==> config.mk <==
export PLATFORM = ihp-sg13g2
export DESIGN_NAME = ctrl_sequencer_flat
export DESIGN_NICKNAME = d
export VERILOG_FILES = /design/src/rtl/ctrl_sequencer_if.sv /design/src/rtl/ctrl_sequencer.sv /design/src/flat_wrapper.sv
export SDC_FILE = /design/constraint.sdc
export NUM_CORES = 1
export LEC_CHECK = 0
export BUFFER_PORTS_ARGS = -buffer_cell sg13g2_buf_2
export CAP_MARGIN = 5
export CORE_MARGIN = 22
export CORE_UTILIZATION = 52
export DETAILED_ROUTE_END_ITERATION = 8
export GPL_ROUTABILITY_DRIVEN = 0
export GPL_TIMING_DRIVEN = 0
export PLACE_DENSITY = 0.86
export SLEW_MARGIN = 10
export SYNTH_ARGS = -nofsm -noshare
export SYNTH_HDL_FRONTEND = slang
export SYNTH_SLANG_ARGS = --single-unit
==> constraint.sdc <==
create_clock -name clk -period 1.5 [get_ports clk]
set_input_delay 0.075 -clock clk [delete_from_list [all_inputs] [get_ports clk]]
set_output_delay 0.075 -clock clk [all_outputs]
set_load 0.05 [all_outputs]
==> src/rtl/ctrl_sequencer_if.sv <==
// Control bundle between the sequencer (master) and the datapath/memory side (slave).
interface ctrl_sequencer_if #(
  parameter int unsigned OPC_W   = 6,
  parameter int unsigned NUM_REG = 10,
  parameter int unsigned A_SEL_W = 4,
  parameter int unsigned ALU_W   = 3,
  parameter int unsigned CNT_W   = 16
);
  logic [OPC_W-1:0]   ir;
  logic               z_flag;
  logic               mem_ready;
  logic [A_SEL_W-1:0] a_sel;
  logic [NUM_REG-1:0] c_load;
  logic [NUM_REG-1:0] inc;
  logic [ALU_W-1:0]   alu_op;
  logic               ldir;
  logic               pc_inc;
  logic               mem_read;
  logic               mem_write;
  logic               halted;
  logic               fault;
  logic [CNT_W-1:0]   instr_cnt;

  modport master (
    input  ir, z_flag, mem_ready,
    output a_sel, c_load, inc, alu_op, ldir, pc_inc, mem_read, mem_write,
           halted, fault, instr_cnt
  );

  modport slave (
    output ir, z_flag, mem_ready,
    input  a_sel, c_load, inc, alu_op, ldir, pc_inc, mem_read, mem_write,
           halted, fault, instr_cnt
  );
endinterface

==> src/rtl/ctrl_sequencer.sv <==
// Multi-cycle fetch/execute control unit: decodes IR into datapath strobes, handles the
// memory ready handshake with timeout, and tracks halt/fault plus retired instructions.
module ctrl_sequencer #(
  parameter int unsigned OPC_W       = 6,
  parameter int unsigned NUM_REG     = 10,
  parameter int unsigned A_SEL_W     = 4,
  parameter int unsigned ALU_W       = 3,
  parameter int unsigned GP_BASE     = 4,
  parameter int unsigned ALU_SRC     = 4,
  parameter int unsigned MEM_TIMEOUT = 16,
  parameter int unsigned CNT_W       = 16
) (
  input  logic                  clk,
  input  logic                  rst_n,
  ctrl_sequencer_if.master      bus
);

  localparam int unsigned WAIT_W = (MEM_TIMEOUT < 2) ? 1 : $clog2(MEM_TIMEOUT + 1);
  localparam int unsigned PC_IDX = 0;
  localparam int unsigned AR_IDX = 1;
  localparam int unsigned DR_IDX = 2;
  localparam int unsigned AC_IDX = 3;

  localparam logic [2:0] CLS_NOP   = 3'b000;
  localparam logic [2:0] CLS_MVAC  = 3'b001;
  localparam logic [2:0] CLS_MVR   = 3'b010;
  localparam logic [2:0] CLS_ALU   = 3'b011;
  localparam logic [2:0] CLS_INC   = 3'b100;
  localparam logic [2:0] CLS_LOAD  = 3'b101;
  localparam logic [2:0] CLS_STORE = 3'b110;

  typedef enum logic [2:0] {
    ST_RST, ST_FETCH_AR, ST_FETCH_RD, ST_EXEC, ST_MEM_WAIT, ST_HALT, ST_FAULT
  } state_e;

  state_e              state_q, state_d;
  logic [WAIT_W-1:0]   wait_q, wait_d;
  logic [CNT_W-1:0]    cnt_q, cnt_d;

  logic [2:0]          cls;
  logic [2:0]          fld;
  logic [31:0]         gp_idx;
  logic                gp_legal;
  logic                timeout_hit;
  logic                retire;
  logic                unused_ir;

  logic [A_SEL_W-1:0]  a_sel_c;
  logic [NUM_REG-1:0]  c_load_c;
  logic [NUM_REG-1:0]  inc_c;
  logic [ALU_W-1:0]    alu_op_c;
  logic                ldir_c, pc_inc_c, mem_read_c, mem_write_c, halted_c, fault_c;

  function automatic logic [NUM_REG-1:0] onehot(input logic [31:0] idx);
    logic [NUM_REG-1:0] v;
    v = '0;
    for (int unsigned i = 0; i < NUM_REG; i++) begin
      if (idx == 32'(i)) v[i] = 1'b1;
    end
    return v;
  endfunction

  assign cls         = bus.ir[OPC_W-1 -: 3];
  assign fld         = bus.ir[2:0];
  assign gp_idx      = 32'(GP_BASE) + 32'(fld);
  assign gp_legal    = gp_idx < 32'(NUM_REG);
  assign timeout_hit = (MEM_TIMEOUT != 0) && ((32'(wait_q) + 32'd1) == 32'(MEM_TIMEOUT));
  assign unused_ir   = ^bus.ir;

  // Next state, wait/retire bookkeeping and the decoded strobes for the current state.
  always_comb begin
    state_d     = state_q;
    wait_d      = wait_q;
    retire      = 1'b0;
    a_sel_c     = '0;
    c_load_c    = '0;
    inc_c       = '0;
    alu_op_c    = '0;
    ldir_c      = 1'b0;
    pc_inc_c    = 1'b0;
    mem_read_c  = 1'b0;
    mem_write_c = 1'b0;
    halted_c    = 1'b0;
    fault_c     = 1'b0;

    case (state_q)
      ST_RST: state_d = ST_FETCH_AR;

      ST_FETCH_AR: begin
        a_sel_c          = A_SEL_W'(PC_IDX);
        c_load_c[AR_IDX] = 1'b1;
        wait_d           = '0;
        state_d          = ST_FETCH_RD;
      end

      ST_FETCH_RD: begin
        mem_read_c = 1'b1;
        if (bus.mem_ready) begin
          ldir_c   = 1'b1;
          pc_inc_c = 1'b1;
          state_d  = ST_EXEC;
        end else if (timeout_hit) begin
          state_d = ST_FAULT;
        end else begin
          wait_d = wait_q + WAIT_W'(1);
        end
      end

      ST_EXEC: begin
        state_d = ST_FETCH_AR;
        case (cls)
          CLS_NOP: retire = 1'b1;
          CLS_MVAC: begin
            if (gp_legal) begin
              a_sel_c          = A_SEL_W'(gp_idx);
              c_load_c[AC_IDX] = 1'b1;
              retire           = 1'b1;
            end else begin
              state_d = ST_FAULT;
            end
          end
          CLS_MVR: begin
            if (gp_legal) begin
              a_sel_c  = A_SEL_W'(AC_IDX);
              c_load_c = onehot(gp_idx);
              retire   = 1'b1;
            end else begin
              state_d = ST_FAULT;
            end
          end
          CLS_ALU: begin
            a_sel_c          = A_SEL_W'(ALU_SRC);
            alu_op_c         = ALU_W'(fld);
            c_load_c[AC_IDX] = 1'b1;
            retire           = 1'b1;
          end
          CLS_INC: begin
            if (gp_legal) begin
              inc_c  = onehot(gp_idx);
              retire = 1'b1;
            end else begin
              state_d = ST_FAULT;
            end
          end
          CLS_LOAD, CLS_STORE: begin
            a_sel_c = A_SEL_W'(DR_IDX);
            wait_d  = '0;
            state_d = ST_MEM_WAIT;
          end
          default: begin
            retire = 1'b1;
            if (fld == 3'b111) begin
              state_d = ST_HALT;
            end else if (bus.z_flag) begin
              a_sel_c          = A_SEL_W'(DR_IDX);
              c_load_c[PC_IDX] = 1'b1;
            end
          end
        endcase
      end

      // Only LOAD/STORE reach here; anything not LOAD is treated as a write.
      ST_MEM_WAIT: begin
        a_sel_c     = A_SEL_W'(DR_IDX);
        mem_read_c  = (cls == CLS_LOAD);
        mem_write_c = (cls != CLS_LOAD);
        if (bus.mem_ready) begin
          c_load_c[DR_IDX] = (cls == CLS_LOAD);
          retire           = 1'b1;
          state_d          = ST_FETCH_AR;
        end else if (timeout_hit) begin
          state_d = ST_FAULT;
        end else begin
          wait_d = wait_q + WAIT_W'(1);
        end
      end

      ST_HALT:  halted_c = 1'b1;
      ST_FAULT: fault_c  = 1'b1;
      default:  state_d  = ST_RST;
    endcase

    cnt_d = retire ? (cnt_q + CNT_W'(1)) : cnt_q;
  end

  always_ff @(posedge clk or negedge rst_n) begin
    if (!rst_n) begin
      state_q <= ST_RST;
      wait_q  <= '0;
      cnt_q   <= '0;
    end else begin
      state_q <= state_d;
      wait_q  <= wait_d;
      cnt_q   <= cnt_d;
    end
  end

  assign bus.a_sel     = a_sel_c;
  assign bus.c_load    = c_load_c;
  assign bus.inc       = inc_c;
  assign bus.alu_op    = alu_op_c;
  assign bus.ldir      = ldir_c;
  assign bus.pc_inc    = pc_inc_c;
  assign bus.mem_read  = mem_read_c;
  assign bus.mem_write = mem_write_c;
  assign bus.halted    = halted_c;
  assign bus.fault     = fault_c;
  assign bus.instr_cnt = cnt_q;

endmodule

==> src/flat_wrapper.sv <==
// flat-port wrapper written by rule: the top's interface ports become plain ports
module ctrl_sequencer_flat 
#(
  parameter int unsigned OPC_W       = 6,
  parameter int unsigned NUM_REG     = 10,
  parameter int unsigned A_SEL_W     = 4,
  parameter int unsigned ALU_W       = 3,
  parameter int unsigned GP_BASE     = 4,
  parameter int unsigned ALU_SRC     = 4,
  parameter int unsigned MEM_TIMEOUT = 16,
  parameter int unsigned CNT_W       = 16
)
  (clk, rst_n, bus_ir, bus_z_flag, bus_mem_ready, bus_a_sel, bus_c_load, bus_inc, bus_alu_op, bus_ldir, bus_pc_inc, bus_mem_read, bus_mem_write, bus_halted, bus_fault, bus_instr_cnt);
  ctrl_sequencer_if #(.OPC_W(OPC_W), .NUM_REG(NUM_REG), .A_SEL_W(A_SEL_W), .ALU_W(ALU_W), .CNT_W(CNT_W)) bus_i ();
  input  logic clk;
  input  logic rst_n;
  input wire logic [$bits(bus_i.ir)-1:0] bus_ir;
  input wire logic [$bits(bus_i.z_flag)-1:0] bus_z_flag;
  input wire logic [$bits(bus_i.mem_ready)-1:0] bus_mem_ready;
  output wire logic [$bits(bus_i.a_sel)-1:0] bus_a_sel;
  output wire logic [$bits(bus_i.c_load)-1:0] bus_c_load;
  output wire logic [$bits(bus_i.inc)-1:0] bus_inc;
  output wire logic [$bits(bus_i.alu_op)-1:0] bus_alu_op;
  output wire logic [$bits(bus_i.ldir)-1:0] bus_ldir;
  output wire logic [$bits(bus_i.pc_inc)-1:0] bus_pc_inc;
  output wire logic [$bits(bus_i.mem_read)-1:0] bus_mem_read;
  output wire logic [$bits(bus_i.mem_write)-1:0] bus_mem_write;
  output wire logic [$bits(bus_i.halted)-1:0] bus_halted;
  output wire logic [$bits(bus_i.fault)-1:0] bus_fault;
  output wire logic [$bits(bus_i.instr_cnt)-1:0] bus_instr_cnt;
  assign bus_i.ir = bus_ir;
  assign bus_i.z_flag = bus_z_flag;
  assign bus_i.mem_ready = bus_mem_ready;
  assign bus_a_sel = bus_i.a_sel;
  assign bus_c_load = bus_i.c_load;
  assign bus_inc = bus_i.inc;
  assign bus_alu_op = bus_i.alu_op;
  assign bus_ldir = bus_i.ldir;
  assign bus_pc_inc = bus_i.pc_inc;
  assign bus_mem_read = bus_i.mem_read;
  assign bus_mem_write = bus_i.mem_write;
  assign bus_halted = bus_i.halted;
  assign bus_fault = bus_i.fault;
  assign bus_instr_cnt = bus_i.instr_cnt;
  ctrl_sequencer #(.OPC_W(OPC_W), .NUM_REG(NUM_REG), .A_SEL_W(A_SEL_W), .ALU_W(ALU_W), .GP_BASE(GP_BASE), .ALU_SRC(ALU_SRC), .MEM_TIMEOUT(MEM_TIMEOUT), .CNT_W(CNT_W)) u_core (.clk(clk), .rst_n(rst_n), .bus(bus_i));
endmodule
==> results of run 1 <==
==> where the power goes <==
group          internal (W)  switching, W
clock network      0.000123      0.000118
registers           0.00108      0.000112
logic              0.000356      0.000610
total               0.00156      0.000840
==> flip-flops by register name, indices dropped and copies added, names as in the netlist <==
name / flops
u_core.bus.instr_cnt: 16
u_core.wait_q: 5
u_core.state_q: 3
==> placed cells by master, fill, tap and decap left out, types with 2 or more instances in the layout <==
| cell type | n |
|---|---|
| nand2b_1 | 6 |
| a221oi_1 | 3 |
| tielo | 4 |
| nand4_1 | 6 |
| dfrbpq_1 | 23 |
| and3_1 | 6 |
| and2_1 | 8 |
| nor2_2 | 3 |
| xnor2_1 | 15 |
| nand3_1 | 12 |
| nor2b_1 | 4 |
| nor3_1 | 8 |
| a21oi_1 | 7 |
| inv_1 | 10 |
| xor2_1 | 4 |
| and4_1 | 2 |
| nand2_2 | 5 |
| a22oi_1 | 4 |
| nor3_2 | 3 |
| buf_1 | 21 |
| buf_2 | 50 |
| nor2_1 | 18 |
| buf_8 | 5 |
| nand2_1 | 12 |
| buf_4 | 13 |
| nand3b_1 | 2 |
| nor2b_2 | 2 |
| o21ai_1 | 11 |
==> through the flow <==
stage | setup TNS (ns) | hold WS [ns] | power [W] | instances | setup WS, ns
2_1_floorplan | 0 | 0.172 | 0.00184 | 196 | 0.120
3_3_place_gp | 0 | 0.264 | 0.00207 | 247 | 0.164
3_5_place_dp | -0.275 | 0.265 | 0.00210 | 258 | -0.0815
4_1_cts | 0 | 0.0762 | 0.00237 | 266 | 0.0400
5_1_grt | -0.0932 | 0.0724 | 0.00252 | 272 | -0.0797
6_report | 0 | 0.0747 | 0.00240 | 272 | 0.0108
==> cell families (layout without fill, tap and decap cells) <==
logic type	count (synthesis)	after routing	synth area share (%)
compound gates	26	26	9.18
xor+xnor	19	19	9.63
buf+inv	23	99	7.85
flops	24	24	41.0
mux	1	1	0.633
other cells	1	4	0.253
simple gates	99	99	31.4
==> per-layer routing <==
metal	vias up	part of all wire (%)	global-route usage, %
Metal5	-	0	0
Metal1	823	-	-
Metal4	0	4.0	0
Metal3	59	37	8.56
Metal2	690	59	17.5
==> critical path, cell delays in order, from the launching register on <==
cell and delay, ns:
dfrbpq_2 0.21, buf_2 0.10, buf_4 0.11, nand2b_1 0.09, nor2_2 0.13, nand4_1 0.24, nor3_1 0.17, buf_4 0.17
==> what timing repair did <==
| item | CTS | global route |
|---|---|---|
| hold endpoints to repair | 0 | 0 |
| setup buffers | 3 | 6 |
| gates resized for setup | 6 | 18 |
| hold buffers | 0 | 0 |
| endpoints found under the setup margin | 24 | 24 |
| pin swaps | 0 | 9 |
==> final timing paths <==
| path | cells past startpoint | to | startpoint | slack (ns) |
|---|---|---|---|---|
| setup reg to reg | 10 | u_core.bus.instr_cnt[9] | u_core.state_q[2] | 0.11 |
| setup / recovery | 7 | bus_inc[4] | u_core.state_q[1] | 0.01 |
| min in group clk | 4 | u_core.state_q[1] | bus_mem_ready | 0.18 |
| max in group asynchronous | 3 | u_core.bus.instr_cnt[3] | rst_n | 0.88 |
| hold reg to reg | 2 | u_core.wait_q[4] | u_core.wait_q[4] | 0.28 |
| hold / removal | 1 | u_core.bus.instr_cnt[8] | rst_n | 0.07 |
==> cell type report <==
class | count | area (sq um) | share of cell area (%)
repair buffers | 71 | 670 | 18.2
inverters | 10 | 54.4 | 1.48
multi-input cells | 145 | 1520 | 41.1
tie cells | 4 | 29.0 | 0.787
plain buffers | 13 | 171 | 4.62
clock buffers | 5 | 72.6 | 1.97
flip-flops and latches | 24 | 1180 | 31.9
==> metrics.md, run 1 <==
| Metric | Value |
|---|---|
| Register area share after synthesis | 41.0% |
| Core footprint | 0.00531 sq mm |
| Synth top cells by count | dfrbpq_1, nor2_1, nand2_1 |
| Initial antenna violation count | 0 |
| Clk sinks | 24 |
| Share of layout cells above drive strength 1 | 30.9% |
| Gr usage total | 6.23% |
| H-tree Lvls | 2 |
| Max-fanout violation count | 0 |
| Via count | 1572 |
| Die area | 0.0140 sq mm |
| Final worst path period share | 99.3% |
| Post-synthesis cell count | 193 |
| Syn Area/Cell | between 10 and 15 sq um |
| Status | finished, final reports clean |
| TritonCTS clock tree | built |
| Vias per cell | 5.78 |
| Starting density of the core | 54.0% |
| Crit-path max FO | 8 |
| Total length of routed wires | 6650 um |
| Largest net degree at the start of global routing | 9 |
| Worst-Margin Slew | 0.376 ns |
| Pleak | 126 nW |
| Wire length per cell | 24.5 um |
| Die height | 118 um |
| GRT Residual Overflow | 0 |
| Startpoint Class | flop |
| Worst Path Arrival | about 1.4 ns |
| DP HPWL | 5140 um |
| Pwr Density | about 650 mW/mm^2 |
| Metal4 Wirelength | 263 um |
| Setup-failing EPs final | 0 |
| Vias in the first global route | 1490 |
| Synth Cell Area | 0.00286 sq mm |
| Remaining DRCs | 0 |
| Global-route wire length before repair | 9760 um |
| Tmin final | 1.49 ns |
| Top FF cell, synth | dfrbpq_1 |
| Antenna-violating nets left | 0 |
| WP data required | about 1.4 ns |
| Clk slew on worst S/H paths | 0.04 ns |
| Metal2 Wirelength | approximately 3900 um |
| Fin util | 69.5% |
| Unique masters post-synth | 30 |
| Hold WC Path Type | in2async |
| Iter 0 DRT Violations | 94 |
| Final Cell Area | 0.00369 sq mm |
| Synth area leaders | dfrbpq_1, xnor2_1, nor2_1 |
| Yosys top cell area share | between 40% and 50% |
| Placed cell area | about 0.0034 sq mm |
| Hold Violations, Final | 0 |
| CP Class | reg2out |
| Max Cap Violations | 0 |
| N_diodes | 0 |
| #FFs+latches synth | 24 |
| Worst-Skew Late Latency | 0.18 ns |
| Tapcells | 0 |
| Die X | 118 um |
| IR drop worst, VDD | between 5 and 6 mV |
| Max-slew violations | 0 |
| Metal3 wire length | 2490 um |
| Root Buffer | buf_4 |
| Fill cells | 259 |
| Warning count from the yosys run | 1 |
| Worst Skew | around 0.0024 ns |
| Top Ports | 59 |
| DR pass1 iterations | 4 |
| Num CTS Buffers | 5 |
| CTS Buffer Depth | 2 |
| Fmax | roughly 670 MHz |
| PortBufs | 51 |
| Nets | ~280 |
| Most frequent cell after synthesis | dfrbpq_1 |
| Crit. End Element | output pin |
| Top cell type by total area after synthesis | dfrbpq_1 |
| Row cnt | 19 |
| Area growth syn-to-layout | 28.8% |
| Slew margin rel. | 85.0% |
(Power assumes the default switching activity.)
==> run 2: changes to the inputs <==
--- a/config.mk
+++ b/config.mk
@@ -5,15 +5,14 @@
 export SDC_FILE = /design/constraint.sdc
 export NUM_CORES = 1
 export LEC_CHECK = 0
-export BUFFER_PORTS_ARGS = -buffer_cell sg13g2_buf_2
 export CAP_MARGIN = 5
 export CORE_MARGIN = 22
-export CORE_UTILIZATION = 52
+export CORE_UTILIZATION = 62
 export DETAILED_ROUTE_END_ITERATION = 8
+export DONT_BUFFER_PORTS = 1
 export GPL_ROUTABILITY_DRIVEN = 0
 export GPL_TIMING_DRIVEN = 0
-export PLACE_DENSITY = 0.86
-export SLEW_MARGIN = 10
+export PLACE_DENSITY = 0.84
 export SYNTH_ARGS = -nofsm -noshare
 export SYNTH_HDL_FRONTEND = slang
 export SYNTH_SLANG_ARGS = --single-unit
==> metrics.md, run 2 (synthesis gave the netlist of run 1 again) <==
| Metric | Value |
|---|---|
| Max-slew violations | 0 (unchanged) |
| Finished Layout Cells | 224 (was 272) |
| Clk slew on worst S/H paths | 0.07 ns (was 0.04 ns) |
| Crit. End Element | output pin (unchanged) |
| Initial antenna violation count | 0 (unchanged) |
| GRT Residual Overflow | 0 (unchanged) |
| Top delay family on crit path | simple AND/OR/NAND/NOR gates (unchanged) |
| CP Class | reg2out (unchanged) |
| Hold depth | 3 |
| Stages on worst setup path | 5 (was 7) |
| Most common cell after layout, fill and taps aside | buf_1 (was buf_2) |
| Die height | 112 um (was 118 um) |
| N_diodes | 0 (unchanged) |
| Hold Violations, Final | 0 (unchanged) |
| Antenna-violating nets left | 0 (unchanged) |
| IR drop worst, VDD | 5.21 mV (was 5.68 mV) |
| CTS Buffer Depth | 2 (unchanged) |
| Setup-failing EPs final | 0 (unchanged) |
| Startpoint Class | flop (unchanged) |
| Die X | 112 um (was 118 um) |
| Hold WC Path Type | in2reg (was in2async) |
| Via count | 1489 (was 1572) |
| Cell at the slowest stage of the critical path | and3_2 (was nand4_1) |
| Clk sinks | 24 (unchanged) |
| Pleak | 88.4 nW (was 126 nW) |
| Worst-path cell chain | nor2b_2 > nand2_2 > nor4_2 > and3_2 > nand3b_1 (was buf_2 > buf_4 > nand2b_1 > nor2_2 > nand4_1 > nor3_1 > buf_4) |
| Largest net degree at the start of global routing | 25 (was 9) |
| Worst-Skew Late Latency | 0.20 ns (was 0.18 ns) |
| Total length of routed wires | 6610 um (was 6650 um) |
| Worst Skew | 0.00962 ns (was 0.00241 ns) |
| Reg-to-reg endpoint | u_core.bus.instr_cnt[15] (was u_core.bus.instr_cnt[9]) |
| Die area | 0.0125 sq mm (was 0.0140 sq mm) |
| Worst-Margin Slew | 0.716 ns (was 0.376 ns) |
| Reg2Reg Setup Slack | 0.08 ns (was 0.11 ns) |
| Worst Path Arrival | 1.39 ns (was 1.41 ns) |
| Vias in the first global route | 1384 (was 1490) |
| DR pass1 iterations | 4 (unchanged) |
| Dpl cells | 204 (was 258) |
| Vias per cell | 6.65 (was 5.78) |
| Gr usage total | 6.85% (was 6.23%) |
| Status | finished, final reports clean (unchanged) |
| Final WS setup | 0.0365 ns (was 0.0108 ns) |
| Wire length per cell | 29.5 um (was 24.5 um) |
| Worst R2R Start | u_core.bus.instr_cnt[4] (was u_core.state_q[2]) |
| Num CTS Buffers | 5 (unchanged) |
| Hold_sp | bus_mem_ready |
| WP data required | 1.42 ns (about the same) |
| Root Buffer | buf_2 (was buf_4) |
| Crit-path max FO | 8 (unchanged) |
| Fin util | 75.8% (was 69.5%) |
| Pwr Density | 706 mW/mm^2 (was 652 mW/mm^2) |
| Remaining DRCs | 0 (unchanged) |
| Top Ports | 59 (unchanged) |
| Largest register FFs | 16 (unchanged) |
| Fmax | 683 MHz (was 672 MHz) |
| Worst slack at placement | -0.223 ns (was -0.0815 ns) |
| Tmin final | 1.46 ns (was 1.49 ns) |
| H-tree Lvls | 2 (unchanged) |
| Slew margin rel. | 71.5% (was 85.0%) |
| Core footprint | 0.00435 sq mm (was 0.00531 sq mm) |
| Max Cap Violations | 0 (unchanged) |
| Share of layout cells above drive strength 1 | 24.6% (was 30.9%) |
| Global-route wire length before repair | 9310 um (was 9760 um) |
| Most frequent cells in the layout | buf_1, dfrbpq_1, xnor2_1 (was buf_2, dfrbpq_1, buf_1) |
| Tapcells | 0 (unchanged) |
| TritonCTS clock tree | built (unchanged) |
| Starting density of the core | 65.9% (was 54.0%) |
| PortBufs | 0 (was 51) |
| Max-fanout violation count | 0 (unchanged) |
| Iter 0 DRT Violations | 135 (was 94) |
| Area growth syn-to-layout | 15.1% (was 28.8%) |
| R2R depth | 5 (was 10) |
| Nets | 236 (was 284) |
| DP HPWL | 4880 um (was 5140 um) |
| Crit path buf inv count | 0 (was 3) |
| CP peak stage delay | 0.27 ns (was 0.24 ns) |
| Final worst path period share | 97.6% (was 99.3%) |
| WHS Endpoint | u_core.state_q[1] |
| Row cnt | 17 (was 19) |
[run 2: cell types whose count changed in the layout (fill, tap and decap cells not counted), sizes merged]
cell | before | now
buf | 89 | 40
dlygate4sd3 | 0 | 1
[run 2: worst max-delay path by stage]
stage,slack (ns),end,start
floorplan,0.12,bus_c_load[4],u_core.state_q[0]
global placement,-0.11,bus_c_load[4],u_core.state_q[0]
detailed placement,-0.22,bus_c_load[4],u_core.state_q[2]
CTS,0.002,bus_a_sel[2],u_core.state_q[2]
global route,-0.008,bus_a_sel[1],u_core.state_q[0]
finish,0.04,bus_a_sel[1],u_core.state_q[0]
[run 2: report_power, final]
part | switching [W] | total [W] | internal (W)
registers | 0.000251 | 0.00134 | 0.00109
logic | 0.000483 | 0.000794 | 0.000312
clock network | 0.000126 | 0.000193 | 0.0000668
total | 0.000860 | 0.00233 | 0.00147
[run 2: layout make-up]
class                           count  area, sq um
Buffer                             12          147
Clock buffer                        5         45.4
Fill cell                         182         1050
Inverter                           10         54.4
Multi-Input combinational cell    145         1580
Sequential cell                    24         1190
Tie cell                            4         29.0
Timing Repair Buffer               24          258
[run 2: stage by stage]
| step | hold WS (ns) | power (W) | setup TNS, ns | area (sq um) |
|---|---|---|---|---|
| after detailed placement | 0.183 | 0.00200 | -1.40 | 2940 |
| after global routing | 0.0726 | 0.00242 | -0.00828 | 3300 |
| after global placement | 0.183 | 0.00195 | -0.241 | 2890 |
| after CTS | 0.0615 | 0.00224 | 0 | 3170 |
| final | 0.0760 | 0.00233 | 0 | 3300 |
| after floorplan | 0.172 | 0.00184 | 0 | 2890 |
[run 2: repair_timing]
| action | 4_1_cts | 5_1_grt |
|---|---|---|
| gates resized for setup | 26 | 17 |
| hold endpoints to repair | 24 | 0 |
| setup endpoints to repair | 29 | 25 |
| setup buffers | 6 | 4 |
| pin swaps | 9 | 7 |
| hold buffers | 1 | 0 |
[run 2: tightest hold or removal path: stages]
cell	delay, ns
nor2b_1	0.02
a21oi_1	0.08
o21ai_1	0.06
[run 2: per-layer routing]
metal   global-route usage [%]  vias to the layer above  wire length [um]
Metal1                       -                      731                 -
Metal2                    18.8                      683              3640
Metal3                    9.81                       75              2660
Metal4                       0                        0               311
Metal5                       0                        -                 0
==> run 3: changes to the inputs <==
--- a/config.mk
+++ b/config.mk
@@ -11,7 +11,6 @@
 export DETAILED_ROUTE_END_ITERATION = 8
 export DONT_BUFFER_PORTS = 1
 export GPL_ROUTABILITY_DRIVEN = 0
-export GPL_TIMING_DRIVEN = 0
 export PLACE_DENSITY = 0.84
 export SYNTH_ARGS = -nofsm -noshare
 export SYNTH_HDL_FRONTEND = slang
==> metrics.md, run 3 (synthesis gave the netlist of run 1 again) <==
| Metric | Value |
|---|---|
| DR pass1 iterations | 4 (unchanged) |
| Root Buffer | buf_2 (unchanged) |
| Die X | 112 um (unchanged) |
| Worst Path Arrival | 1.33 ns (was 1.39 ns) |
| WHS Endpoint | u_core.state_q[2] (was u_core.state_q[1]) |
| Worst R2R Start | u_core.state_q[0] (was u_core.bus.instr_cnt[4]) |
| Worst-Skew Late Latency | 0.20 ns (about the same) |
| Crit. End Element | output pin (unchanged) |
| Wire length per cell | 26.6 um (was 29.5 um) |
| H-tree Lvls | 2 (unchanged) |
| Tmin final | 1.40 ns (was 1.46 ns) |
| Die height | 112 um (unchanged) |
| Starting density of the core | 65.9% (unchanged) |
| Num CTS Buffers | 5 (unchanged) |
| IR drop worst, VDD | 10.1 mV (was 5.21 mV) |
| Metal2 Wirelength | 3350 um (was 3640 um) |
| Hold WC Path Type | in2reg (unchanged) |
| Fmax | 713 MHz (was 683 MHz) |
| Setup TNS | 0 ns (unchanged) |
| Crit-path max FO | 6 (was 8) |
| Most frequent cells in the layout | buf_1, dfrbpq_1, nor2_1 (was buf_1, dfrbpq_1, xnor2_1) |
| Vias per cell | 6.29 (was 6.65) |
| Startpoint Class | flop (unchanged) |
| Metal4 Wirelength | 165 um (was 311 um) |
| R2R depth | 8 (was 5) |
| Max-slew violations | 0 (unchanged) |
| Share of layout cells above drive strength 1 | 12.9% (was 24.6%) |
| Top Ports | 59 (unchanged) |
| Hold depth | 3 (unchanged) |
| Reg-to-reg endpoint | u_core.bus.instr_cnt[5] (was u_core.bus.instr_cnt[15]) |
| GRT Residual Overflow | 0 (unchanged) |
| Status | finished, final reports clean (unchanged) |
| Largest net degree at the start of global routing | 25 (unchanged) |
| Setup-failing EPs final | 0 (unchanged) |
| Slew margin rel. | 81.7% (was 71.5%) |
| CTS Buffer Depth | 2 (unchanged) |
| Worst Skew | 0.00696 ns (was 0.00962 ns) |
| CP Class | reg2out (unchanged) |
| Initial antenna violation count | 0 (unchanged) |
| Clk sinks | 24 (unchanged) |
| Max Cap Violations | 0 (unchanged) |
| Remaining DRCs | 0 (unchanged) |
| Final Cell Area | 0.00317 sq mm (was 0.00330 sq mm) |
| Nets | 245 (was 236) |
| Antenna-violating nets left | 0 (unchanged) |
| Clk slew on worst S/H paths | 0.07 ns (about the same) |
| Row cnt | 17 (unchanged) |
| Placed cell area | 0.00298 sq mm (was 0.00294 sq mm) |
| Final worst path period share | 93.6% (was 97.6%) |
| Core footprint | 0.00435 sq mm (unchanged) |
| Worst-Margin Slew | 0.459 ns (was 0.716 ns) |
| Metal3 wire length | 2640 um (was 2660 um) |
| Most common cell after layout, fill and taps aside | buf_1 (unchanged) |
| Global-route wire length before repair | 9070 um (was 9310 um) |
| Largest register FFs | 16 (unchanged) |
| Gr usage total | 6.59% (was 6.85%) |
| DP HPWL | 4850 um (was 4880 um) |
| Total length of routed wires | 6190 um (was 6610 um) |
| Iter 0 DRT Violations | 123 (was 135) |
| Hold_sp | bus_mem_ready (unchanged) |
| Tapcells | 0 (unchanged) |
| Vias in the first global route | 1384 (unchanged) |
| Hold Violations, Final | 0 (unchanged) |
| Via count | 1466 (was 1489) |
| Area growth syn-to-layout | 10.8% (was 15.1%) |
| Reg2Reg Setup Slack | 0.12 ns (was 0.08 ns) |
| DR top layer | Metal5 (was Metal4) |
| Pwr Density | 701 mW/mm^2 (was 706 mW/mm^2) |
| Pleak | 89.0 nW (was 88.4 nW) |
| WP data required | 1.42 ns (about the same) |
| PortBufs | 0 (unchanged) |
| Max-fanout violation count | 0 (unchanged) |
| N_diodes | 0 (unchanged) |
| TritonCTS clock tree | built (unchanged) |
| Die area | 0.0125 sq mm (unchanged) |
## run 3: cell types whose count changed in the layout (fill, tap and decap cells not counted), sizes merged
cell,before,now
buf,40,49
## run 3: power breakdown
part | internal, W | total [W] | switching (W)
Sequential | 0.00108 | 0.00116 | 0.0000837
Clock | 0.0000667 | 0.000191 | 0.000124
Combinational | 0.000255 | 0.000873 | 0.000618
Total | 0.00140 | 0.00223 | 0.000825
## run 3: routing by layer
metal   vias to the layer above  track usage, %
Metal2                      681            17.7
Metal1                      745               -
Metal5                        -               0
Metal3                       37            9.73
Metal4                        3               0
## run 3: cell type report
type / instances / area (sq um)
clock buffer: 5 / 45.4
fill: 201 / 1180
inverter: 10 / 54.4
multi-input combinational: 145 / 1500
sequential: 24 / 1180
tie: 4 / 29.0
timing repair buffer: 45 / 368
## run 3: worst max-delay path by stage
stage,slack (ns),endpoint,cells after the start,start
2_1_floorplan,0.12,bus_c_load[4],5,u_core.state_q[0]
3_3_place_gp,0.20,bus_c_load[4],6,u_core.state_q[0]
3_5_place_dp,0.13,bus_c_load[5],6,u_core.state_q[0]
4_1_cts,0.03,bus_c_load[5],6,u_core.state_q[0]
5_1_grt,-0.003,bus_inc[7],6,u_core.state_q[2]
6_report,0.1,bus_inc[7],6,u_core.state_q[2]
## run 3: worst max-delay path, cell delays in order (launching register included)
cell	delay, ns
dfrbpq_1	0.23
buf_2	0.12
nand2b_1	0.11
nor2_2	0.14
nand4_1	0.21
nor2_1	0.09
buf_1	0.22
## run 3: timing repair
item	in CTS	in global routing
setup buffers	1	2
hold endpoints to repair	24	0
hold buffers	1	0
endpoints found under the setup margin	13	20
resized for setup	11	12
pin swaps	0	4
## run 3: stage by stage
step / std cells / power (W) / hold slack [ns] / util, % / setup WS [ns]
after CTS: 227 / 0.00220 / 0.0782 / 70.9 / 0.0347
final: 233 / 0.00223 / 0.0783 / 73.0 / 0.0966
after floorplan: 196 / 0.00184 / 0.172 / - / 0.120
after detailed placement: 220 / 0.00200 / 0.183 / 68.6 / 0.129
after global placement: 220 / 0.00196 / 0.183 / 68.6 / 0.203
after global routing: 233 / 0.00231 / 0.0784 / 73.0 / -0.00279
